This run uses the IHP SG13G2 PDK with a modified .lib file. The gates' delay, capacitance and power values were changed, so the results differ from those of the original IHP SG13G2. The other PDK files (.lef, .gds, wire RC) are unchanged.

[src/rtl/muldiv_pkg.sv]
// Shared encodings for the iterative multiply/divide unit.
package muldiv_pkg;

   localparam logic [1:0] OP_MUL = 2'b00;
   localparam logic [1:0] OP_DIV = 2'b01;

   // Fill bit for LO after a divide by zero; replicated to WIDTH (all ones).
   localparam logic DIV0_LO = 1'b1;

   typedef enum logic [1:0] {
      ST_IDLE = 2'd0,
      ST_CALC = 2'd1,
      ST_FIX  = 2'd2,
      ST_DONE = 2'd3
   } state_e;

endpackage

[src/rtl/muldiv_sign_fix.sv]
// Combinational sign handling: operand magnitudes at accept, result negation in FIX.
module muldiv_sign_fix #(
   parameter int WIDTH = 32
) (
   input  logic               signed_i,
   input  logic [WIDTH-1:0]   a_i,
   input  logic [WIDTH-1:0]   b_i,
   output logic [WIDTH-1:0]   mag_a_o,
   output logic [WIDTH-1:0]   mag_b_o,
   output logic               neg_a_o,
   output logic               neg_b_o,
   input  logic               is_div_i,
   input  logic               neg_a_q_i,
   input  logic               neg_b_q_i,
   input  logic [2*WIDTH-1:0] acc_i,
   output logic [WIDTH-1:0]   hi_o,
   output logic [WIDTH-1:0]   lo_o
);
   logic [2*WIDTH-1:0] prod;
   logic [WIDTH-1:0]   quo;
   logic [WIDTH-1:0]   rem;

   assign neg_a_o = signed_i & a_i[WIDTH-1];
   assign neg_b_o = signed_i & b_i[WIDTH-1];
   assign mag_a_o = neg_a_o ? -a_i : a_i;
   assign mag_b_o = neg_b_o ? -b_i : b_i;

   // Quotient follows the operand sign product, remainder follows the dividend.
   always_comb begin
      prod = (neg_a_q_i ^ neg_b_q_i) ? -acc_i : acc_i;
      quo  = (neg_a_q_i ^ neg_b_q_i) ? -acc_i[WIDTH-1:0] : acc_i[WIDTH-1:0];
      rem  = neg_a_q_i ? -acc_i[2*WIDTH-1:WIDTH] : acc_i[2*WIDTH-1:WIDTH];
      hi_o = is_div_i ? rem : prod[2*WIDTH-1:WIDTH];
      lo_o = is_div_i ? quo : prod[WIDTH-1:0];
   end

endmodule

[src/rtl/muldiv_unit.sv]
// Iterative shift/add multiplier and restoring divider feeding the HI/LO pair.
// Signed operation is compiled in by defining MULDIV_SIGNED_EN.
module muldiv_unit
   import muldiv_pkg::*;
#(
   parameter int WIDTH = 32
) (
   input  logic             clock,
   input  logic             clear,
   input  logic             start,
   input  logic [1:0]       op,
   input  logic             signed_op,
   input  logic [WIDTH-1:0] a,
   input  logic [WIDTH-1:0] b,
   output logic             busy,
   output logic             done,
   output logic [WIDTH-1:0] hi,
   output logic [WIDTH-1:0] lo,
   output logic             div_zero
);
   localparam int CNT_W = $clog2(WIDTH + 1);

   state_e             state_q, state_d;
   logic [CNT_W-1:0]   cnt_q, cnt_d;
   logic [2*WIDTH-1:0] acc_q, acc_d;
   logic [WIDTH-1:0]   mb_q, mb_d;
   logic [WIDTH-1:0]   hi_q, hi_d;
   logic [WIDTH-1:0]   lo_q, lo_d;
   logic               is_div_q, is_div_d;
   logic               div0_q, div0_d;
   logic               div_zero_q, div_zero_d;

   logic               accept, b_zero;
   logic [WIDTH-1:0]   mag_a, mag_b;
   logic [WIDTH-1:0]   fix_hi, fix_lo;
   logic [WIDTH:0]     mul_sum, rem_sh;
   logic               rem_ge;
   logic [WIDTH-1:0]   rem_nx;
   logic [2*WIDTH-1:0] mul_step, div_step;

   assign accept = (state_q == ST_IDLE) && start && ((op == OP_MUL) || (op == OP_DIV));
   assign b_zero = (op == OP_DIV) && (b == '0);

`ifdef MULDIV_SIGNED_EN
   logic neg_a, neg_b, neg_a_q, neg_b_q;

   muldiv_sign_fix #(.WIDTH(WIDTH)) u_sign_fix (
      .signed_i  (signed_op),
      .a_i       (a),
      .b_i       (b),
      .mag_a_o   (mag_a),
      .mag_b_o   (mag_b),
      .neg_a_o   (neg_a),
      .neg_b_o   (neg_b),
      .is_div_i  (is_div_q),
      .neg_a_q_i (neg_a_q),
      .neg_b_q_i (neg_b_q),
      .acc_i     (acc_q),
      .hi_o      (fix_hi),
      .lo_o      (fix_lo)
   );

   always_ff @(posedge clock or negedge clear) begin
      if (!clear) begin
         neg_a_q <= 1'b0;
         neg_b_q <= 1'b0;
      end else if (accept) begin
         neg_a_q <= neg_a;
         neg_b_q <= neg_b;
      end
   end
`else
   logic unused_signed;
   assign unused_signed = signed_op;
   assign mag_a  = a;
   assign mag_b  = b;
   assign fix_hi = acc_q[2*WIDTH-1:WIDTH];
   assign fix_lo = acc_q[WIDTH-1:0];
`endif

   // Shared accumulator: upper half is partial product / remainder, lower half
   // is multiplier bits / dividend-then-quotient bits.
   always_comb begin
      mul_sum  = {1'b0, acc_q[2*WIDTH-1:WIDTH]} + (acc_q[0] ? {1'b0, mb_q} : '0);
      mul_step = {mul_sum, acc_q[WIDTH-1:1]};
      rem_sh   = {acc_q[2*WIDTH-1:WIDTH], acc_q[WIDTH-1]};
      rem_ge   = (rem_sh >= {1'b0, mb_q});
      rem_nx   = rem_ge ? WIDTH'(rem_sh - {1'b0, mb_q}) : rem_sh[WIDTH-1:0];
      div_step = {rem_nx, acc_q[WIDTH-2:0], rem_ge};
   end

   always_comb begin
      state_d    = state_q;
      cnt_d      = cnt_q;
      acc_d      = acc_q;
      mb_d       = mb_q;
      hi_d       = hi_q;
      lo_d       = lo_q;
      is_div_d   = is_div_q;
      div0_d     = div0_q;
      div_zero_d = div_zero_q;
      case (state_q)
         ST_IDLE: begin
            if (accept) begin
               state_d  = ST_CALC;
               cnt_d    = CNT_W'(WIDTH - 1);
               // A zero divisor keeps the raw dividend so HI can return it untouched.
               acc_d    = {{WIDTH{1'b0}}, b_zero ? a : mag_a};
               mb_d     = mag_b;
               is_div_d = (op == OP_DIV);
               div0_d   = b_zero;
            end
         end
         ST_CALC: begin
            // Divide by zero spends a single busy cycle here, then completes.
            if (div0_q) begin
               state_d    = ST_DONE;
               hi_d       = acc_q[WIDTH-1:0];
               lo_d       = {WIDTH{DIV0_LO}};
               div_zero_d = 1'b1;
            end else begin
               acc_d = is_div_q ? div_step : mul_step;
               if (cnt_q == '0) state_d = ST_FIX;
               else             cnt_d   = cnt_q - CNT_W'(1);
            end
         end
         ST_FIX: begin
            state_d    = ST_DONE;
            hi_d       = fix_hi;
            lo_d       = fix_lo;
            div_zero_d = 1'b0;
         end
         ST_DONE: state_d = ST_IDLE;
         default: state_d = ST_IDLE;
      endcase
   end

   always_ff @(posedge clock or negedge clear) begin
      if (!clear) begin
         state_q    <= ST_IDLE;
         cnt_q      <= '0;
         acc_q      <= '0;
         mb_q       <= '0;
         hi_q       <= '0;
         lo_q       <= '0;
         is_div_q   <= 1'b0;
         div0_q     <= 1'b0;
         div_zero_q <= 1'b0;
      end else begin
         state_q    <= state_d;
         cnt_q      <= cnt_d;
         acc_q      <= acc_d;
         mb_q       <= mb_d;
         hi_q       <= hi_d;
         lo_q       <= lo_d;
         is_div_q   <= is_div_d;
         div0_q     <= div0_d;
         div_zero_q <= div_zero_d;
      end
   end

   assign busy     = (state_q == ST_CALC) || (state_q == ST_FIX);
   assign done     = (state_q == ST_DONE);
   assign hi       = hi_q;
   assign lo       = lo_q;
   assign div_zero = div_zero_q;

endmodule

[config.mk]
export PLATFORM = ihp-sg13g2
export DESIGN_NAME = muldiv_unit
export DESIGN_NICKNAME = d
export VERILOG_FILES = /design/src/rtl/muldiv_pkg.sv /design/src/rtl/muldiv_sign_fix.sv /design/src/rtl/muldiv_unit.sv
export SDC_FILE = /design/constraint.sdc
export NUM_CORES = 1
export LEC_CHECK = 0
export BUFFER_PORTS_ARGS = -buffer_cell sg13g2_buf_2
export CORE_MARGIN = 22
export CORE_UTILIZATION = 53
export CTS_CLUSTER_SIZE = 8
export DETAILED_ROUTE_END_ITERATION = 8
export LIB_FILES = /design/modified/sg13g2_stdcell_typ_1p20V_25C.lib
export PLACE_DENSITY = 0.81
export SYNTH_ARGS = -nofsm -noshare
export SYNTH_HDL_FRONTEND = slang
export SYNTH_SLANG_ARGS = --single-unit
[constraint.sdc]
create_clock -name clock -period 3.8 [get_ports clock]
set_input_delay 0.57 -clock clock [delete_from_list [all_inputs] [get_ports clock]]
set_output_delay 0.57 -clock clock [all_outputs]
set_load 0.02 [all_outputs]
[ihp-sg13g2_excerpts/config.mk]
# Some lines of ihp-sg13g2/config.mk
# The design's config.mk overrides what is set with ?=.
export DONT_USE_CELLS += \
sg13g2_lgcp_1 \
sg13g2_sighold \
sg13g2_slgcp_1 \
sg13g2_dfrbp_2
export CORE_MARGIN ?= 17.5
export PLACE_DENSITY ?= 0.65
export MIN_ROUTING_LAYER    ?= Metal2
export MAX_ROUTING_LAYER    ?= Metal5
[ihp-sg13g2_excerpts/tech.lef]
# Some lines of ihp-sg13g2/lef/sg13g2_tech.lef
LAYER Metal1
  TYPE ROUTING ;
  DIRECTION HORIZONTAL ;
  PITCH 0.42 ;
  WIDTH 0.16 ;
END Metal1
LAYER Metal2
  TYPE ROUTING ;
  DIRECTION VERTICAL ;
  PITCH 0.48 ;
  WIDTH 0.20 ;
END Metal2
LAYER Metal3
  TYPE ROUTING ;
  DIRECTION HORIZONTAL ;
  PITCH 0.42 ;
  WIDTH 0.20 ;
END Metal3
LAYER Metal4
  TYPE ROUTING ;
  DIRECTION VERTICAL ;
  PITCH 0.48 ;
  WIDTH 0.20 ;
END Metal4
LAYER Metal5
  TYPE ROUTING ;
  DIRECTION HORIZONTAL ;
  PITCH 0.42 ;
  WIDTH 0.20 ;
END Metal5
# Some lines of ihp-sg13g2/lef/sg13g2_stdcell.lef
SITE CoreSite
  CLASS CORE ;
  SIZE 0.48 BY 3.78 ;
END CoreSite
[ihp-sg13g2_excerpts/setRC.tcl]
# Some lines of ihp-sg13g2/setRC.tcl
# Resistance in kohm and capacitance in pF, per um of wire. Final timing uses extracted values instead.
set_layer_rc -layer Metal2 -resistance 2.53519E-03 -capacitance 1.69121E-04
set_layer_rc -layer Metal3 -resistance 1.54329E-03 -capacitance 1.82832E-04
set_layer_rc -layer Metal4 -resistance 6.31424E-04 -capacitance 1.66454E-04
set_layer_rc -layer Metal5 -resistance 6.84051E-04 -capacitance 8.57431E-05
set_wire_rc -signal -resistance 2.07259E-03 -capacitance 1.73072E-04
set_wire_rc -clock -resistance 2.48603E-03 -capacitance 1.44812E-04
[ihp-sg13g2_excerpts/modified/cells.lib]
/* modified .lib (not the original values) */
/* Excerpt of the modified library that the flow read. It holds, for a selection of cell families,
   the type with the most instances after synthesis of run 1. It also covers part of the worst setup
   path after layout of run 1. Delay tables are given for some arcs of that path, cut to the rows
   and columns near its slews and loads. Of an arc's conditions, only those that set its delay on
   the path are kept. The other tables are samples, cut to their first index points. Everything else
   is left out. */
/* /design/modified/sg13g2_stdcell_typ_1p20V_25C.lib (modified) */
library (sg13g2_stdcell_typ_1p20V_25C) {
  delay_model : table_lookup;
  capacitive_load_unit (1,pf);
  leakage_power_unit : "1pW";
  time_unit : "1ns";
  voltage_unit : "1V";
  input_threshold_pct_fall : 50;
  input_threshold_pct_rise : 50;
  nom_voltage : 1.2;
  output_threshold_pct_fall : 50;
  output_threshold_pct_rise : 50;
  slew_lower_threshold_pct_fall : 20;
  slew_lower_threshold_pct_rise : 20;
  slew_upper_threshold_pct_fall : 80;
  slew_upper_threshold_pct_rise : 80;
  power_lut_template (POWER_7x7ds1) {
    variable_1 : input_transition_time;
    variable_2 : total_output_net_capacitance;
  }
  lu_table_template (TIMING_DELAY_7x7ds1) {
    variable_1 : input_net_transition;
    variable_2 : total_output_net_capacitance;
  }
  power_lut_template (passive_POWER_7x1ds1) {
    variable_1 : input_transition_time;
  }
  cell (sg13g2_a21oi_1) {
    area : 9.072;
    cell_leakage_power : 61.8176;
    pin (Y) {
      direction : "output";
      function : "!((A1*A2)+B1)";
    }
    pin (A1) {
      direction : "input";
      capacitance : 0.00379754;
      rise_capacitance : 0.00376226;
      fall_capacitance : 0.00383282;
    }
    pin (A2) {
      direction : "input";
      capacitance : 0.00384236;
      rise_capacitance : 0.00390073;
      fall_capacitance : 0.00378398;
    }
    pin (B1) {
      direction : "input";
      capacitance : 0.00362665;
      rise_capacitance : 0.00371549;
      fall_capacitance : 0.00353782;
    }
  }
  cell (sg13g2_a221oi_1) {
    area : 14.5152;
    pin (Y) {
      direction : "output";
      function : "!((A1*A2)+(B1*B2)+C1)";
      timing () {
        related_pin : "B2";
        timing_sense : negative_unate;
        timing_type : combinational;
        when : "(A1 * !A2 * B1 * !C1)";
        cell_rise (TIMING_DELAY_7x7ds1) {
          index_1 ("0.0186, 0.0966");
          index_2 ("0.0234, 0.039, 0.0648");
          values ( \
            "0.267003, 0.386413, 0.583588", \
            "0.293703, 0.413403, 0.611097" \
          );
        }
      }
    }
    pin (A1) {
      direction : "input";
      capacitance : 0.00373785;
      rise_capacitance : 0.00370597;
      fall_capacitance : 0.00376973;
    }
    pin (A2) {
      direction : "input";
      capacitance : 0.00378311;
      rise_capacitance : 0.00384396;
      fall_capacitance : 0.00372228;
    }
    pin (B1) {
      direction : "input";
      capacitance : 0.00368491;
      rise_capacitance : 0.00367442;
      fall_capacitance : 0.00369539;
    }
    pin (B2) {
      direction : "input";
      capacitance : 0.00380594;
      rise_capacitance : 0.00388741;
      fall_capacitance : 0.00372448;
    }
    pin (C1) {
      direction : "input";
      capacitance : 0.00359843;
      rise_capacitance : 0.00369605;
      fall_capacitance : 0.00350082;
    }
  }
  cell (sg13g2_and2_1) {
    area : 9.072;
    cell_leakage_power : 83.9421;
    pin (X) {
      direction : "output";
      function : "(A*B)";
    }
    pin (A) {
      direction : "input";
      capacitance : 0.00287309;
      rise_capacitance : 0.00287514;
      fall_capacitance : 0.00287104;
    }
    pin (B) {
      direction : "input";
      capacitance : 0.00286582;
      rise_capacitance : 0.00292613;
      fall_capacitance : 0.0028055;
    }
  }
  cell (sg13g2_and3_1) {
    area : 12.7008;
    pin (X) {
      direction : "output";
      function : "(A*B*C)";
      timing () {
        related_pin : "A";
        timing_sense : positive_unate;
        timing_type : combinational;
        cell_fall (TIMING_DELAY_7x7ds1) {
          index_1 ("0.0186, 0.0966");
          index_2 ("0.001, 0.0234");
          values ( \
            "0.0766205, 0.149047", \
            "0.120709, 0.195005" \
          );
        }
      }
    }
    pin (A) {
      direction : "input";
      capacitance : 0.00286536;
      rise_capacitance : 0.00285732;
      fall_capacitance : 0.0028734;
    }
    pin (B) {
      direction : "input";
      capacitance : 0.00284128;
      rise_capacitance : 0.00288888;
      fall_capacitance : 0.00279369;
    }
    pin (C) {
      direction : "input";
      capacitance : 0.0028504;
      rise_capacitance : 0.00291157;
      fall_capacitance : 0.00278924;
    }
  }
  cell (sg13g2_buf_1) {
    area : 7.2576;
    cell_leakage_power : 115.833;
    pin (X) {
      direction : "output";
      function : "A";
    }
    pin (A) {
      direction : "input";
      capacitance : 0.0026708;
      rise_capacitance : 0.00270542;
      fall_capacitance : 0.00263618;
    }
  }
  cell (sg13g2_buf_2) {
    area : 9.072;
    pin (X) {
      direction : "output";
      function : "A";
      timing () {
        related_pin : "A";
        timing_sense : positive_unate;
        timing_type : combinational;
        cell_rise (TIMING_DELAY_7x7ds1) {
          index_1 ("0.0186, 0.0966, 0.174");
          index_2 ("0.001, 0.0468");
          values ( \
            "0.0549469, 0.123678", \
            "0.0916382, 0.161429", \
            "0.115378, 0.18662" \
          );
        }
      }
    }
    pin (A) {
      direction : "input";
      capacitance : 0.00309073;
      rise_capacitance : 0.00314234;
      fall_capacitance : 0.00303911;
    }
  }
  cell (sg13g2_dfrbpq_1) {
    area : 48.9888;
    cell_leakage_power : 530.937;
    pin (Q) {
      direction : "output";
      function : "IQ";
      timing () {
        related_pin : "CLK";
        timing_sense : non_unate;
        timing_type : rising_edge;
        cell_rise (TIMING_DELAY_7x7ds1) {
          index_1 ("0.0186, 0.0966");
          index_2 ("0.0234, 0.039");
          values ( \
            "0.208263, 0.24898", \
            "0.24412, 0.284946" \
          );
        }
      }
    }
    pin (CLK) {
      direction : "input";
      capacitance : 0.00293586;
      rise_capacitance : 0.00314751;
      fall_capacitance : 0.00268893;
      internal_power () {
        rise_power (passive_POWER_7x1ds1) {
          index_1 ("0.0186, 0.0966");
          values ( \
            "0.0112677, 0.0108737" \
          );
        }
      }
    }
    pin (D) {
      direction : "input";
      capacitance : 0.0015048;
      rise_capacitance : 0.0014941;
      fall_capacitance : 0.0015155;
    }
    pin (RESET_B) {
      direction : "input";
      capacitance : 0.00539186;
      rise_capacitance : 0.00540239;
      fall_capacitance : 0.00538308;
    }
    ff (IQ,IQN) {
      clear : "RESET_B'";
      clocked_on : "CLK";
      next_state : "D";
    }
  }
  cell (sg13g2_inv_1) {
    area : 5.4432;
    cell_leakage_power : 56.0728;
    pin (Y) {
      direction : "output";
      function : "!(A)";
      timing () {
        related_pin : "A";
        timing_sense : negative_unate;
        timing_type : combinational;
        cell_rise (TIMING_DELAY_7x7ds1) {
          index_1 ("0.0186, 0.0966");
          index_2 ("0.001, 0.0234");
          values ( \
            "0.0281736, 0.116309", \
            "0.0545718, 0.174509" \
          );
        }
      }
    }
    pin (A) {
      direction : "input";
      capacitance : 0.00309685;
      rise_capacitance : 0.00315274;
      fall_capacitance : 0.00304097;
    }
  }
  cell (sg13g2_mux2_1) {
    area : 18.144;
    cell_leakage_power : 133.023;
    pin (X) {
      direction : "output";
      function : "(!S*A0)+(S*A1)";
      timing () {
        related_pin : "A0";
        timing_sense : positive_unate;
        timing_type : combinational;
        cell_rise (TIMING_DELAY_7x7ds1) {
          index_1 ("0.0186, 0.0966");
          index_2 ("0.001, 0.0234");
          values ( \
            "0.0832059, 0.157582", \
            "0.120608, 0.195335" \
          );
        }
      }
    }
    pin (A0) {
      direction : "input";
      capacitance : 0.00269713;
      rise_capacitance : 0.00273832;
      fall_capacitance : 0.00265594;
    }
    pin (A1) {
      direction : "input";
      capacitance : 0.00279807;
      rise_capacitance : 0.00283909;
      fall_capacitance : 0.00275705;
    }
    pin (S) {
      direction : "input";
      capacitance : 0.0048988;
      rise_capacitance : 0.00494369;
      fall_capacitance : 0.00485391;
    }
  }
  cell (sg13g2_nand2_1) {
    area : 7.2576;
    cell_leakage_power : 50.3723;
    pin (Y) {
      direction : "output";
      function : "!(A*B)";
      internal_power () {
        related_pin : "B";
        rise_power (POWER_7x7ds1) {
          index_1 ("0.0186, 0.0966, 0.174");
          index_2 ("0.001, 0.0234, 0.039");
          values ( \
            "0.00136189, 0.00146489, 0.00144766", \
            "0.00125538, 0.00136985, 0.00137348", \
            "0.0013366, 0.0013268, 0.00135271" \
          );
        }
      }
    }
    pin (A) {
      direction : "input";
      capacitance : 0.00372285;
      rise_capacitance : 0.00377666;
      fall_capacitance : 0.00366904;
    }
    pin (B) {
      direction : "input";
      capacitance : 0.00384177;
      rise_capacitance : 0.00399388;
      fall_capacitance : 0.00368966;
    }
  }
  cell (sg13g2_nand3_1) {
    area : 9.072;
    pin (Y) {
      direction : "output";
      function : "!(A*B*C)";
      timing () {
        related_pin : "C";
        timing_sense : negative_unate;
        timing_type : combinational;
        cell_fall (TIMING_DELAY_7x7ds1) {
          index_1 ("0.0186, 0.0966, 0.174");
          index_2 ("0.001, 0.0234");
          values ( \
            "0.0582941, 0.196363", \
            "0.0845508, 0.228238", \
            "0.101887, 0.255187" \
          );
        }
      }
    }
    pin (A) {
      direction : "input";
      capacitance : 0.0037149;
      rise_capacitance : 0.0037613;
      fall_capacitance : 0.0036685;
    }
    pin (B) {
      direction : "input";
      capacitance : 0.00388224;
      rise_capacitance : 0.00401823;
      fall_capacitance : 0.00374625;
    }
    pin (C) {
      direction : "input";
      capacitance : 0.00384313;
      rise_capacitance : 0.00399932;
      fall_capacitance : 0.00368694;
    }
  }
  cell (sg13g2_nor2_1) {
    area : 7.2576;
    cell_leakage_power : 72.9727;
    pin (Y) {
      direction : "output";
      function : "!(A+B)";
    }
    pin (A) {
      direction : "input";
      capacitance : 0.00340556;
      rise_capacitance : 0.00337364;
      fall_capacitance : 0.00343748;
    }
    pin (B) {
      direction : "input";
      capacitance : 0.00326935;
      rise_capacitance : 0.0033519;
      fall_capacitance : 0.00318678;
    }
  }
  cell (sg13g2_nor4_1) {
    area : 10.8864;
    pin (Y) {
      direction : "output";
      function : "!(A+B+C+D)";
      timing () {
        related_pin : "B";
        timing_sense : negative_unate;
        timing_type : combinational;
        cell_rise (TIMING_DELAY_7x7ds1) {
          index_1 ("0.0186, 0.0966");
          index_2 ("0.001, 0.0234");
          values ( \
            "0.140936, 0.479826", \
            "0.172764, 0.513216" \
          );
        }
      }
    }
    pin (A) {
      direction : "input";
      capacitance : 0.00334516;
      rise_capacitance : 0.00330669;
      fall_capacitance : 0.00338362;
    }
    pin (B) {
      direction : "input";
      capacitance : 0.00336336;
      rise_capacitance : 0.00335313;
      fall_capacitance : 0.00337357;
    }
    pin (C) {
      direction : "input";
      capacitance : 0.00332901;
      rise_capacitance : 0.00334451;
      fall_capacitance : 0.0033135;
    }
    pin (D) {
      direction : "input";
      capacitance : 0.0031725;
      rise_capacitance : 0.0032754;
      fall_capacitance : 0.00306962;
    }
  }
  cell (sg13g2_o21ai_1) {
    area : 9.072;
    cell_leakage_power : 120.308;
    pin (Y) {
      direction : "output";
      function : "!((A1+A2)*B1)";
      timing () {
        related_pin : "A2";
        timing_sense : negative_unate;
        timing_type : combinational;
        cell_rise (TIMING_DELAY_7x7ds1) {
          index_1 ("0.0966, 0.174, 0.3294");
          index_2 ("0.001, 0.0234");
          values ( \
            "0.10284, 0.294831", \
            "0.126994, 0.33555", \
            "0.161841, 0.411246" \
          );
        }
      }
      internal_power () {
        related_pin : "B1";
        rise_power (POWER_7x7ds1) {
          index_1 ("0.0186, 0.0966");
          index_2 ("0.001, 0.0234, 0.039");
          values ( \
            "0.00141543, 0.00184466, 0.00183829", \
            "0.00128725, 0.0016474, 0.00167997" \
          );
        }
      }
    }
    pin (A1) {
      direction : "input";
      capacitance : 0.00337155;
      rise_capacitance : 0.00346418;
      fall_capacitance : 0.00327892;
    }
    pin (A2) {
      direction : "input";
      capacitance : 0.0033406;
      rise_capacitance : 0.00352754;
      fall_capacitance : 0.00315366;
    }
    pin (B1) {
      direction : "input";
      capacitance : 0.00320963;
      rise_capacitance : 0.00329962;
      fall_capacitance : 0.00311964;
    }
  }
  cell (sg13g2_or2_1) {
    area : 9.072;
    cell_leakage_power : 85.0223;
    pin (X) {
      direction : "output";
      function : "(A+B)";
      timing () {
        related_pin : "A";
        timing_sense : positive_unate;
        timing_type : combinational;
        cell_rise (TIMING_DELAY_7x7ds1) {
          index_1 ("0.0186, 0.0966");
          index_2 ("0.001, 0.0234");
          values ( \
            "0.072713, 0.15782", \
            "0.120654, 0.206436" \
          );
        }
      }
    }
    pin (A) {
      direction : "input";
      capacitance : 0.00343156;
      rise_capacitance : 0.00341843;
      fall_capacitance : 0.00344468;
    }
    pin (B) {
      direction : "input";
      capacitance : 0.003193;
      rise_capacitance : 0.00326505;
      fall_capacitance : 0.00312093;
    }
  }
  cell (sg13g2_xnor2_1) {
    area : 14.5152;
    cell_leakage_power : 128.546;
    pin (Y) {
      direction : "output";
      function : "!(A^B)";
      timing () {
        related_pin : "A";
        timing_sense : non_unate;
        timing_type : combinational;
        cell_fall (TIMING_DELAY_7x7ds1) {
          index_1 ("0.174, 0.3294");
          index_2 ("0.001, 0.0234");
          values ( \
            "0.127603, 0.282501", \
            "0.162104, 0.35268" \
          );
        }
      }
    }
    pin (A) {
      direction : "input";
      capacitance : 0.0069148;
      rise_capacitance : 0.00695563;
      fall_capacitance : 0.00687398;
    }
    pin (B) {
      direction : "input";
      capacitance : 0.00625862;
      rise_capacitance : 0.00628482;
      fall_capacitance : 0.00623242;
    }
  }
}
(results with the modified .lib)
==> Use of the excerpt's cells after synthesis of run 1 <==
{ "synth_cells_by_type": {"columns": ["cell_type", "n", "area_um2"], "rows": [
  ["nand2_1", 292, 2119.2],
  ["o21ai_1", 260, 2358.7],
  ["dfrbpq_1", 171, 8377.1],
  ["nor2_1", 114, 827.4],
  ["xnor2_1", 93, 1349.9],
  ["a21oi_1", 93, 843.7],
  ["buf_1", 88, 638.7],
  ["inv_1", 77, 419.1],
  ["nand3_1", 61, 553.4],
  ["a221oi_1", 28, 406.4],
  ["buf_2", 26, 235.9],
  ["nor4_1", 20, 217.7],
  ["mux2_1", 19, 344.7],
  ["and2_1", 18, 163.3],
  ["and3_1", 12, 152.4],
  ["or2_1", 12, 108.9],
  ["types not in the excerpt (25)", 337, 4271.5],
  ["total", 1721, 23388.0]
]} }

==> Worst setup path after layout of run 1, arc by arc <==
Extracted parasitics: loads include the wires, and delays are computed at the effective capacitance, not at the whole load.
{ "layout_path_start": {"path_type": "register -> register", "launch_clk_at_ns": 0.3866} }
{ "layout_arcs": {"columns": ["cell_type", "arc", "edge_in_out", "input_wire_delay_ns", "in_slew_ns", "fanout", "output_load_pF", "cell_delay_ns"], "rows": [
  ["dfrbpq_1", "CLK->Q", "rise->rise", 0.0000, 0.0285, 5, 0.0316, 0.2339],
  ["buf_2", "A->X", "rise->rise", 0.0005, 0.1256, 6, 0.0389, 0.1581],
  ["buf_2", "A->X", "rise->rise", 0.0012, 0.0879, 8, 0.0370, 0.1420],
  ["buf_1", "A->X", "rise->rise", 0.0007, 0.0834, 8, 0.0402, 0.1864],
  ["nand3_1", "C->Y", "rise->fall", 0.0006, 0.1657, 2, 0.0104, 0.1639],
  ["nand3_1", "C->Y", "fall->rise", 0.0001, 0.1313, 3, 0.0167, 0.1325],
  ["nor3_1", "B->Y", "rise->fall", 0.0001, 0.1041, 2, 0.0089, 0.1035],
  ["and3_1", "A->X", "fall->fall", 0.0001, 0.0858, 2, 0.0136, 0.1563],
  ["a21o_1", "A2->X", "fall->fall", 0.0001, 0.0677, 1, 0.0117, 0.1316],
  ["a221oi_1", "B2->Y", "fall->rise", 0.0003, 0.0487, 6, 0.0342, 0.3601],
  ["nand3b_1", "C->Y", "rise->fall", 0.0002, 0.4140, 1, 0.0069, 0.1861],
  ["a21oi_1", "A2->Y", "fall->rise", 0.0001, 0.1176, 2, 0.0084, 0.1165],
  ["nor3_1", "A->Y", "rise->fall", 0.0000, 0.0865, 1, 0.0055, 0.0863],
  ["nor4_1", "B->Y", "fall->rise", 0.0000, 0.0561, 2, 0.0184, 0.4203],
  ["a221oi_1", "B2->Y", "rise->fall", 0.0004, 0.4498, 1, 0.0098, 0.1794],
  ["nor4_2", "A->Y", "fall->rise", 0.0001, 0.1264, 2, 0.0239, 0.3574],
  ["xnor2_1", "A->Y", "rise->fall", 0.0006, 0.3259, 1, 0.0046, 0.1919],
  ["o21ai_1", "A2->Y", "fall->rise", 0.0000, 0.1048, 1, 0.0017, 0.1118]
]} }
{ "layout_path_end": {"t_arrival_ns": 3.8098, "t_required_ns": 4.0571, "path_slack_ns": 0.2473} }

(results with the modified .lib)
==> results of run 1 <==
-- synth_stat cells, drive strengths merged --
cell    number
dfrbpq     171
nor2b       25
nand4        9
or4          4
xor2        25
nor3        25
and3        12
a22oi       85
nand2b      35
or2         13
xnor2       93
buf        173
nor2       120
and2        19
and4         1
inv         92
nand3       61
a221oi      28
nand3b       5
o21ai      260
mux2        19
or3          4
nand2      294
a21oi       94
nor4        23
a21o        31
-- path summary, 6_finish.rpt --
| kind | start | depth (start not counted) | slack [ns] | end |
|---|---|---|---|---|
| worst max-delay path | acc_q[0] | 17 | 0.25 | acc_q[61] |
| worst min register to register | cnt_q[5] | 1 | 0.30 | cnt_q[5] |
| worst max register to register | acc_q[0] | 17 | 0.25 | acc_q[61] |
| min in group asynchronous | clear | 1 | 0.47 | mb_q[25] |
| max in group asynchronous | clear | 5 | 2.32 | acc_q[36] |
| worst min-delay path | cnt_q[5] | 1 | 0.30 | cnt_q[5] |
-- area by class of cell --
type / count / area [um2]
Fill cell: 2366 / 18100
Multi-Input combinational cell: 1285 / 12400
Sequential cell: 171 / 8380
Timing Repair Buffer: 318 / 2560
Clock buffer: 60 / 1600
Inverter: 92 / 557
-- registers in the layout (all words and copies together) (netlist names) --
signal,flops
acc_q,64
hi,32
state_q,2
cnt_q,6
is_div_q,1
div_zero,1
div0_q,1
mb_q,32
lo,32
-- layer usage --
metal   GRT usage  wire length, um  vias up
Metal1          -                -     6374
Metal2      0.273            26600     6047
Metal3      0.173            24400      642
Metal4    0.00350             3620        6
Metal5          0               28        -
-- logic make-up (layout without fill, tap and decap cells) --
kind of cell	after synthesis	in the layout	share of synthesized area
simple gates	650	650	0.231
buf+inv	265	470	0.112
compound gates	498	498	0.211
mux	19	19	0.0147
flops	171	171	0.358
xor+xnor	118	118	0.0732
-- power by group through the flow --
stage / logic, uW / registers [uW] / clock network [uW]
global route: 5510 / 4270 / 2010
global placement: 4720 / 4180 / 0
floorplan: 4060 / 4010 / 0
detailed placement: 4880 / 4210 / 0
finish: 5010 / 4200 / 1920
CTS: 4930 / 4200 / 1920
-- worst max-delay path: cells and delay by family, from the launching register on --
family,cells,cell delay (ns)
simple gates,8,1.61
buf+inv,3,0.49
compound gates,5,0.90
flops,1,0.23
xor+xnor,1,0.19
-- through the flow --
stage | setup WS (ns) | power, uW | area (um2) | hold slack [ns]
2_1_floorplan | 1.26 | 8070 | 23400 | 0.278
3_3_place_gp | 0.511 | 8900 | 23900 | 0.284
3_5_place_dp | 0.352 | 9090 | 23900 | 0.293
4_1_cts | 0.328 | 11000 | 25500 | 0.302
5_1_grt | 0.0143 | 11800 | 25500 | 0.322
6_report | 0.247 | 11100 | 25500 | 0.302
==> results.md, run 1 <==
* Outcome: complete, but fails checks
* Failing checks: fanout limit
* Cell Pwr Density at around 440 nW/um2
* Worst Tran Pin Value at approximately 0.54 ns
* Cts hold-fix bufs at 0
* Mapped Nets at 1791
* Diode count at 0
* Ports at roughly 140
* Leak pwr at around 1.0 uW
* Most frequent cells in the layout: 292 x nand2_1, 260 x o21ai_1, 179 x buf_1
* Max Root-Sink Buffers at 3
* PortBufs at approximately 140
* Placed cell count at between 1.5k and 2k
* Global Route Usage Sum at 0.110
* Final wirelength at between 50000 and 60000 um
* Post-Synthesis Cells at between 1.5k and 2k
* Area Growth Syn to Fin at 8.98%
* Critical setup path kind: reg2reg
* Crit Path Max Fanout at 8
* Unrepaired setup endpoints after global routing: no
* Largest net degree at the start of global routing at 17
* H-tree depth at 5
* Final TNS setup at 0 ns
* Seq cells post-synth at ~170
* Endpoints failing hold at 0
* Distinct cells, synth at 41
* Clk_skew at approximately 0.012 ns
* Overflow after GRT at 0
* Synthesized area per cell at between 10 and 15 um2
* Row cnt at 55
* Hold crit path type: reg2reg
* Nets at ~2k
* Reg power frac at 0.377
* DPL Wire Length at 43000 um
* Initial core utilization at 0.536
* Worst path arrival time at between 3 and 4 ns
* Post-synth top area cell: dfrbpq_1
* Fin cells at roughly 1.9k
* Max-slew violations at 0
* Sw frac at 0.427
* DRT iter0 DRCs at around 1.1k
* Setup crit end kind: flop
* YS warnings at 1
* Final Cycle Share at 0.935
* Fin crit period at 3.55 ns
* Cell Area, Synth at 23400 um2
* Number of global-route vias before repair at around 12k
* Combinational share of power at 0.450
* Finished Core Util at 0.585
* Slew margin rel. at 0.785
* Die Y at between 200 and 300 um
* ANT nets after route at 0
* Clk sinks at 171
* MaxCap Viol Count at 0
* Share of layout cells above drive strength 1 at 0.120
* Num CTS Buffers at just under 50
* Top-area cell type share of the netlist area at 0.358
* Startpoint types: flop
* Worst stage delay on the critical path at approximately 0.42 ns
* CTS tree: done
* # setup viols final at 0
* Register area share after synthesis at 0.358
* Initial antenna violation count at 0
* Die width at 254 um
* Root buf cell: buf_8
* Net Sw Power at between 4000 and 5000 uW
* Die footprint at ~65000 um2
* Vias at ~13k
* Max-fanout violation count at 1
* P_int at between 6000 and 7000 uW
* CP max-delay cell: nor4_1
* Clock Power Share at 0.173
* Vias per cell at a little under 7
* Worst EP required at between 4 and 5 ns
* Resized cells post-CTS at 0
* Most common cell after layout, fill and taps aside: nand2_1
* First-pass GRT wire length at between 80000 and 90000 um
* Residual DRC count at 0
* Wire per inst at around 28 um
* Drt pass-1 iters at 5
* Well Taps at 0
* Max IR drop VDD at approximately 9.5 mV
* Skew-Pair Late Insertion Delay at around 0.39 ns
* Placeable Area at roughly 44000 um2
* CP Cell Sequence: buf_2 > buf_2 > buf_1 > nand3_1 > nand3_1 > nor3_1 > and3_1 > a21o_1 > a221oi_1 > nand3b_1 > a21oi_1 > nor3_1 > nor4_1 > a221oi_1 > nor4_2 > xnor2_1 > o21ai_1
* Placer Congestion at about 0.56
* Top cells by area, synth: dfrbpq_1 36%, o21ai_1 10%, nand2_1 9.1%, xnor2_1 5.8%, a22oi_1 3.9%
* Maximum clock frequency at roughly 280 MHz
* Clock transition at path regs at roughly 0.03 ns
* Post-CTS setup buffer count at 0
No activity file was read; power rests on OpenSTA's default activity.
==> run 2, diff against run 1 <==
- REMOVE_ABC_BUFFERS: not set -> 1
(results with the modified .lib)
==> results.md, run 2 (same netlist as run 1, synthesis figures left out) <==
* MaxCap Viol Count at 0 (unchanged)
* Diode count at 0 (unchanged)
* Crit path buf inv count at 2 (was 3)
* Leak pwr at 1.01 uW (about the same)
* Share of layout cells above drive strength 1 at 0.120 (about the same)
* Metal4 WL at 3330 um (was 3620 um)
* Vias per cell at 6.76 (was 6.79)
* DPL Wire Length at 43500 um (was 43000 um)
* Critical setup path kind: reg2reg (unchanged)
* Startpoint types: flop (unchanged)
* Clock transition at path regs at 0.03 ns (about the same)
* First-pass GRT wire length at 84900 um (was 84600 um)
* Final worst slack at 0.381 ns (was 0.247 ns)
* # setup viols final at 0 (unchanged)
* Die Y at 254 um (unchanged)
* Initial core utilization at 0.536 (unchanged)
* Max Root-Sink Buffers at 3 (unchanged)
* Die footprint at 64600 um2 (unchanged)
* Worst stage delay on the critical path at 0.26 ns (was 0.42 ns)
* H-tree depth at 5 (unchanged)
* R2R setup slack at 0.38 ns (was 0.25 ns)
* Worst R2R Start: acc_q[0] (unchanged)
* Max-fanout violation count at 1 (unchanged)
* Well Taps at 0 (unchanged)
* CP Cell Sequence: buf_1 > buf_1 > a21o_2 > nand3_1 > nor4_2 > a221oi_1 > and2_1 > a221oi_1 > or3_1 > a221oi_1 > a221oi_1 > nor2_2 > o21ai_1 > nor2_1 > nor4_2 > a21oi_1 > nand3b_1 (was buf_2 > buf_2 > buf_1 > nand3_1 > nand3_1 > nor3_1 > and3_1 > a21o_1 > a221oi_1 > nand3b_1 > a21oi_1 > nor3_1 > nor4_1 > a221oi_1 > nor4_2 > xnor2_1 > o21ai_1)
* PortBufs at 135 (unchanged)
* Initial antenna violation count at 0 (unchanged)
* Max reg flops at 64 (unchanged)
* Skew-Pair Late Insertion Delay at 0.39 ns (about the same)
* Most frequent cells in the layout: 292 x nand2_1, 260 x o21ai_1, 180 x buf_1 (was 292 x nand2_1, 260 x o21ai_1, 179 x buf_1)
* Outcome: complete, but fails checks (unchanged)
* Clk_skew at 0.0158 ns (was 0.0116 ns)
* Endpoints failing hold at 0 (unchanged)
* Worst EP required at 4.06 ns (about the same)
* Crit Path Max Fanout at 8 (unchanged)
* Final wirelength at 55100 um (was 54700 um)
* Die width at 254 um (unchanged)
* P_int at 6390 uW (was 6380 uW)
* Top reg by flops: acc_q (unchanged)
* Dpl ws at 0.488 ns (was 0.352 ns)
* Critical Path Stages at 17 (unchanged)
* Wire per inst at 28.6 um (was 28.4 um)
* Root buf cell: buf_8 (unchanged)
* Most common cell after layout, fill and taps aside: nand2_1 (unchanged)
* Reg-to-Reg End: acc_q[62] (was acc_q[61])
* WL Metal3 at 24400 um (about the same)
* Hold crit path type: reg2reg (unchanged)
* DRT iter0 DRCs at 1073 (was 1122)
* Net Sw Power at 4780 uW (was 4750 uW)
* Sw frac at 0.428 (was 0.427)
* Overflow after GRT at 0 (unchanged)
* Crit path max-delay family: simple AND/OR/NAND/NOR gates (unchanged)
* Reg2Reg Depth at 17 (unchanged)
* Worst Tran Pin Value at 0.701 ns (was 0.538 ns)
* Fin crit period at 3.42 ns (was 3.55 ns)
* Num CTS Buffers at 49 (unchanged)
* Nets at 1987 (unchanged)
* Max IR drop VDD at 13.5 mV (was 9.52 mV)
* Clock Power Share at 0.172 (was 0.173)
* CP max-delay cell: nor4_2 (was nor4_1)
* Setup crit end kind: flop (unchanged)
* Ports at 137 (unchanged)
* Max-slew violations at 0 (unchanged)
* Residual DRC count at 0 (unchanged)
* Maximum clock frequency at 293 MHz (was 281 MHz)
* Final Cycle Share at 0.900 (was 0.935)
* Clk sinks at 171 (unchanged)
* Post-CTS setup buffer count at 0 (unchanged)
* Worst path arrival time at 3.68 ns (was 3.81 ns)
* Vias at 13.0k (was 13.1k)
* Cell Pwr Density at 438 nW/um2 (was 437 nW/um2)
* Cts hold-fix bufs at 0 (unchanged)
* Metal2 Wirelength at 27200 um (was 26600 um)
* Reg power frac at 0.376 (was 0.377)
* Drt pass-1 iters at 5 (unchanged)
* Top cell by count, worst path: a221oi_1
* Resized cells post-CTS at 0 (unchanged)
* Global Route Usage Sum at 0.111 (was 0.110)
* Slew margin rel. at 0.720 (was 0.785)
* Area Growth Syn to Fin at 8.97% (was 8.98%)
* Failing checks: fanout limit (unchanged)
* Unrepaired setup endpoints after global routing: no (unchanged)
* Uppermost layer routed: Metal5 (unchanged)
* Area post-placement at 23900 um2 (about the same)
* Placeable Area at 43600 um2 (unchanged)
* Combinational share of power at 0.452 (was 0.450)
* Crit path launch: acc_q[0] (unchanged)
* Fin area at 25500 um2 (about the same)
* Row cnt at 55 (unchanged)
* Largest net degree at the start of global routing at 17 (unchanged)
* Number of global-route vias before repair at 12.5k (was 12.4k)
* Placer Congestion at 0.530 (was 0.563)
* CP Capture Point: acc_q[62] (was acc_q[61])
* ANT nets after route at 0 (unchanged)
* CTS tree: done (unchanged)
run 2: metal layers:
| metal | GRT usage | vias to the layer above |
|---|---|---|
| Metal5 | 0 | - |
| Metal4 | 0.00229 | 19 |
| Metal3 | 0.175 | 640 |
| Metal2 | 0.277 | 5976 |
| Metal1 | - | 6385 |
run 2: worst min-delay path by stage:
| stage | slack (ns) | endpoint | cells past startpoint | from |
|---|---|---|---|---|
| after floorplan | 0.28 | cnt_q[5] | 1 | cnt_q[5] |
| after global placement | 0.29 | cnt_q[5] | 1 | cnt_q[5] |
| after detailed placement | 0.30 | cnt_q[5] | 1 | cnt_q[5] |
| after CTS | 0.30 | hi[2] | 2 | acc_q[34] |
| after global routing | 0.32 | mb_q[27] | 3 | b[27] |
| final | 0.31 | cnt_q[5] | 1 | cnt_q[5] |
run 2: power by group through the flow:
stage | sequential (uW) | clock (uW) | combinational [uW]
floorplan | 4500 | 0 | 3000
global placement | 4180 | 0 | 4760
detailed placement | 4200 | 0 | 4920
CTS | 4190 | 1920 | 4960
global route | 4270 | 2000 | 5560
finish | 4190 | 1920 | 5050
run 2: area by class of cell:
class,count,area (um2)
Multi-Input combinational cell,1285,12400
Fill cell,2365,18100
Inverter,92,557
Timing Repair Buffer,318,2560
Clock buffer,60,1600
Sequential cell,171,8380
run 2: worst register-to-register path: cells and delay by family, from the launching register on:
kind	cells	stage delay, ns
buffers and inverters	2	0.44
flip-flops	1	0.25
AO/OA/AOI/OAI	7	1.16
AND/OR/NAND/NOR	8	1.47
run 2: per-stage QoR:
step | setup TNS [ns] | util | cells | hold WS, ns | total power, uW
finish | 0 | 0.585 | 1926 | 0.308 | 11200
global route | 0 | 0.585 | 1926 | 0.320 | 11800
CTS | 0 | 0.585 | 1926 | 0.301 | 11100
detailed placement | 0 | 0.548 | 1866 | 0.302 | 9120
global placement | 0 | 0.548 | 1866 | 0.290 | 8940
floorplan | -81.69 | - | 1548 | 0.278 | 7490
==> run 3, diff against run 2 <==
- GPL_TIMING_DRIVEN: not set -> 0
(results with the modified .lib)
==> results.md, run 3 (same netlist as run 1, synthesis figures left out) <==
* Outcome: complete, but fails checks (unchanged)
* Failing checks: fanout limit (unchanged)
* Reg2Reg Depth at 22 (was 17)
* Vias at 13.5k (was 13.0k)
* Clk sinks at 171 (unchanged)
* Maximum clock frequency at 269 MHz (was 293 MHz)
* Worst EP required at 4.09 ns (was 4.06 ns)
* Placeable Area at 43600 um2 (unchanged)
* WHS Endpoint: hi[1] (was cnt_q[5])
* CP max-delay cell: or4_1 (was nor4_2)
* Final Cycle Share at 0.978 (was 0.900)
* Row cnt at 55 (unchanged)
* Nets at 2026 (was 1987)
* Placer Congestion at 0.521 (was 0.530)
* Well Taps at 0 (unchanged)
* Final TNS setup at 0 ns (unchanged)
* DRT iter0 DRCs at 1138 (was 1073)
* Leak pwr at 0.996 uW (was 1.01 uW)
* Worst stage delay on the critical path at 0.23 ns (was 0.26 ns)
* First-pass GRT wire length at 90300 um (was 84900 um)
* Initial antenna violation count at 0 (unchanged)
* Finished Core Util at 0.591 (was 0.585)
* Worst Tran Pin Value at 0.637 ns (was 0.701 ns)
* PortBufs at 135 (unchanged)
* Share of layout cells above drive strength 1 at 0.118 (was 0.120)
* Largest net degree at the start of global routing at 17 (unchanged)
* Clk_skew at 0.0326 ns (was 0.0158 ns)
* DPL Wire Length at 46400 um (was 43500 um)
* Slew margin rel. at 0.746 (was 0.720)
* Diode count at 0 (unchanged)
* Skew-Pair Late Insertion Delay at 0.41 ns (was 0.39 ns)
* Crit path max-delay family: compound AO/OA/AOI/OAI gates (was simple AND/OR/NAND/NOR gates)
* Final wirelength at 59500 um (was 55100 um)
* Max IR drop VDD at 15.0 mV (was 13.5 mV)
* Fin cells at 1965 (was 1926)
* Die footprint at 64600 um2 (unchanged)
* Worst R2R Start: acc_q[0] (unchanged)
* Crit Path Max Fanout at 8 (unchanged)
* Top cell by count, worst path: buf_1 (was a221oi_1)
* Critical setup path kind: reg2reg (unchanged)
* Reg-to-Reg End: acc_q[63] (was acc_q[62])
* Cts hold-fix bufs at 0 (unchanged)
* Drt pass-1 iters at 5 (unchanged)
* CTS tree: done (unchanged)
* Metal3 global-route usage at 0.185 (was 0.175)
* Fin crit period at 3.72 ns (was 3.42 ns)
* Startpoint types: flop (unchanged)
* Global Route Usage Sum at 0.119 (was 0.111)
* Root buf cell: buf_8 (unchanged)
* GRT busiest layer: Metal2 (unchanged)
* Ports at 137 (unchanged)
* Overflow after GRT at 0 (unchanged)
* Most common cell after layout, fill and taps aside: nand2_1 (unchanged)
* Initial core utilization at 0.536 (unchanged)
* Cell Pwr Density at 440 nW/um2 (was 438 nW/um2)
* GR Util Metal2 at 0.292 (was 0.277)
* CP Cell Sequence: buf_1 > buf_1 > buf_1 > buf_1 > a21o_1 > nand3_1 > o21ai_1 > nand4_1 > o21ai_1 > buf_2 > a21oi_2 > o21ai_1 > a21oi_1 > a221oi_1 > or4_1 > nand4_1 > a221oi_1 > nor4_2 > buf_2 > buf_1 > or3_1 > a21oi_1 (was buf_1 > buf_1 > a21o_2 > nand3_1 > nor4_2 > a221oi_1 > and2_1 > a221oi_1 > or3_1 > a221oi_1 > a221oi_1 > nor2_2 > o21ai_1 > nor2_1 > nor4_2 > a21oi_1 > nand3b_1)
* Hold crit path type: reg2reg (unchanged)
* Final worst slack at 0.0841 ns (was 0.381 ns)
* Area Growth Syn to Fin at 10.2% (was 8.97%)
* Num CTS Buffers at 49 (unchanged)
* # fillers at 2403 (was 2365)
* Dpl ws at 0.131 ns (was 0.488 ns)
* Max-slew violations at 0 (unchanged)
* Hold Crit Start: acc_q[33] (was cnt_q[5])
* Die width at 254 um (unchanged)
* Endpoints failing hold at 0 (unchanged)
* R2R setup slack at 0.08 ns (was 0.38 ns)
* ANT nets after route at 0 (unchanged)
* # setup viols final at 0 (unchanged)
* H-tree depth at 5 (unchanged)
* Number of global-route vias before repair at 12.8k (was 12.5k)
* Max-fanout violation count at 1 (unchanged)
* Residual DRC count at 0 (unchanged)
* Placed cell count at 1899 (was 1866)
* Top reg by flops: acc_q (unchanged)
* Vias per cell at 6.86 (was 6.76)
* Worst path arrival time at 4.00 ns (was 3.68 ns)
* Most frequent cells in the layout: 292 x nand2_1, 260 x o21ai_1, 220 x buf_1 (was 292 x nand2_1, 260 x o21ai_1, 180 x buf_1)
* Metal4 global-route usage at 0.0130 (was 0.00229)
* Crit path buf inv count at 7 (was 2)
* Die Y at 254 um (unchanged)
* MaxCap Viol Count at 0 (unchanged)
* Wire per inst at 30.3 um (was 28.6 um)
* Max reg flops at 64 (unchanged)
* Clock transition at path regs at 0.03 ns (about the same)
* Hold depth at 2 (was 1)
* Total power at 11300 uW (was 11200 uW)
* Setup crit end kind: flop (unchanged)
* Max Root-Sink Buffers at 3 (unchanged)
==> run 3: worst max-delay path by stage <==
stage                     startpoint         to  slack (ns)  depth (start not counted)
after floorplan                op[1]   cnt_q[3]       -2.47                          8
after global placement         op[1]   cnt_q[3]       -5.76                          9
after detailed placement    acc_q[0]  acc_q[61]        0.13                         19
after CTS                   acc_q[0]  acc_q[61]        0.08                         19
after global routing        acc_q[0]  acc_q[63]      -0.002                         22
final                       acc_q[0]  acc_q[63]        0.08                         22
==> run 3: through the flow <==
| stage | hold slack [ns] | area, um2 |
|---|---|---|
| floorplan | 0.278 | 21300 |
| global placement | 0.290 | 22600 |
| detailed placement | 0.270 | 24100 |
| CTS | 0.275 | 25700 |
| global route | 0.276 | 25800 |
| finish | 0.279 | 25800 |
==> run 3: report_power, final <==
| part | switching [uW] | total [uW] | internal (uW) |
|---|---|---|---|
| sequential | 440 | 4050 | 3610 |
| combinational | 3770 | 5340 | 1570 |
| clock | 702 | 1950 | 1240 |
==> run 3: repair_timing <==
| action | in CTS | in global routing |
|---|---|---|
| setup buffers | 0 | 6 |
| endpoints found under the setup margin | 0 | 4 |
| resized for setup | 0 | 1 |
==> run 3: worst min-delay path: cells and delay by family (launching register included) <==
kind | cells | cell delay, ns
DFF | 1 | 0.17
and+or+nand+nor | 1 | 0.04
AOI/OAI and AO/OA | 1 | 0.04
==> run 3: final cells by class <==
cell class | count | area, um2 | share of cell area
multi-input cells | 1285 | 12400 | 0.481
flip-flops and latches | 171 | 8380 | 0.325
repair buffers | 357 | 2840 | 0.110
clock buffers | 60 | 1600 | 0.0622
inverters | 92 | 557 | 0.0216
==> run 3: routing by layer <==
metal / share of wire / vias up / wire length (um)
Metal1: - / 6442 / -
Metal2: 0.48 / 6249 / 28400
Metal3: 0.44 / 767 / 26000
Metal4: 0.085 / 18 / 5040
Metal5: 0.0014 / - / 84
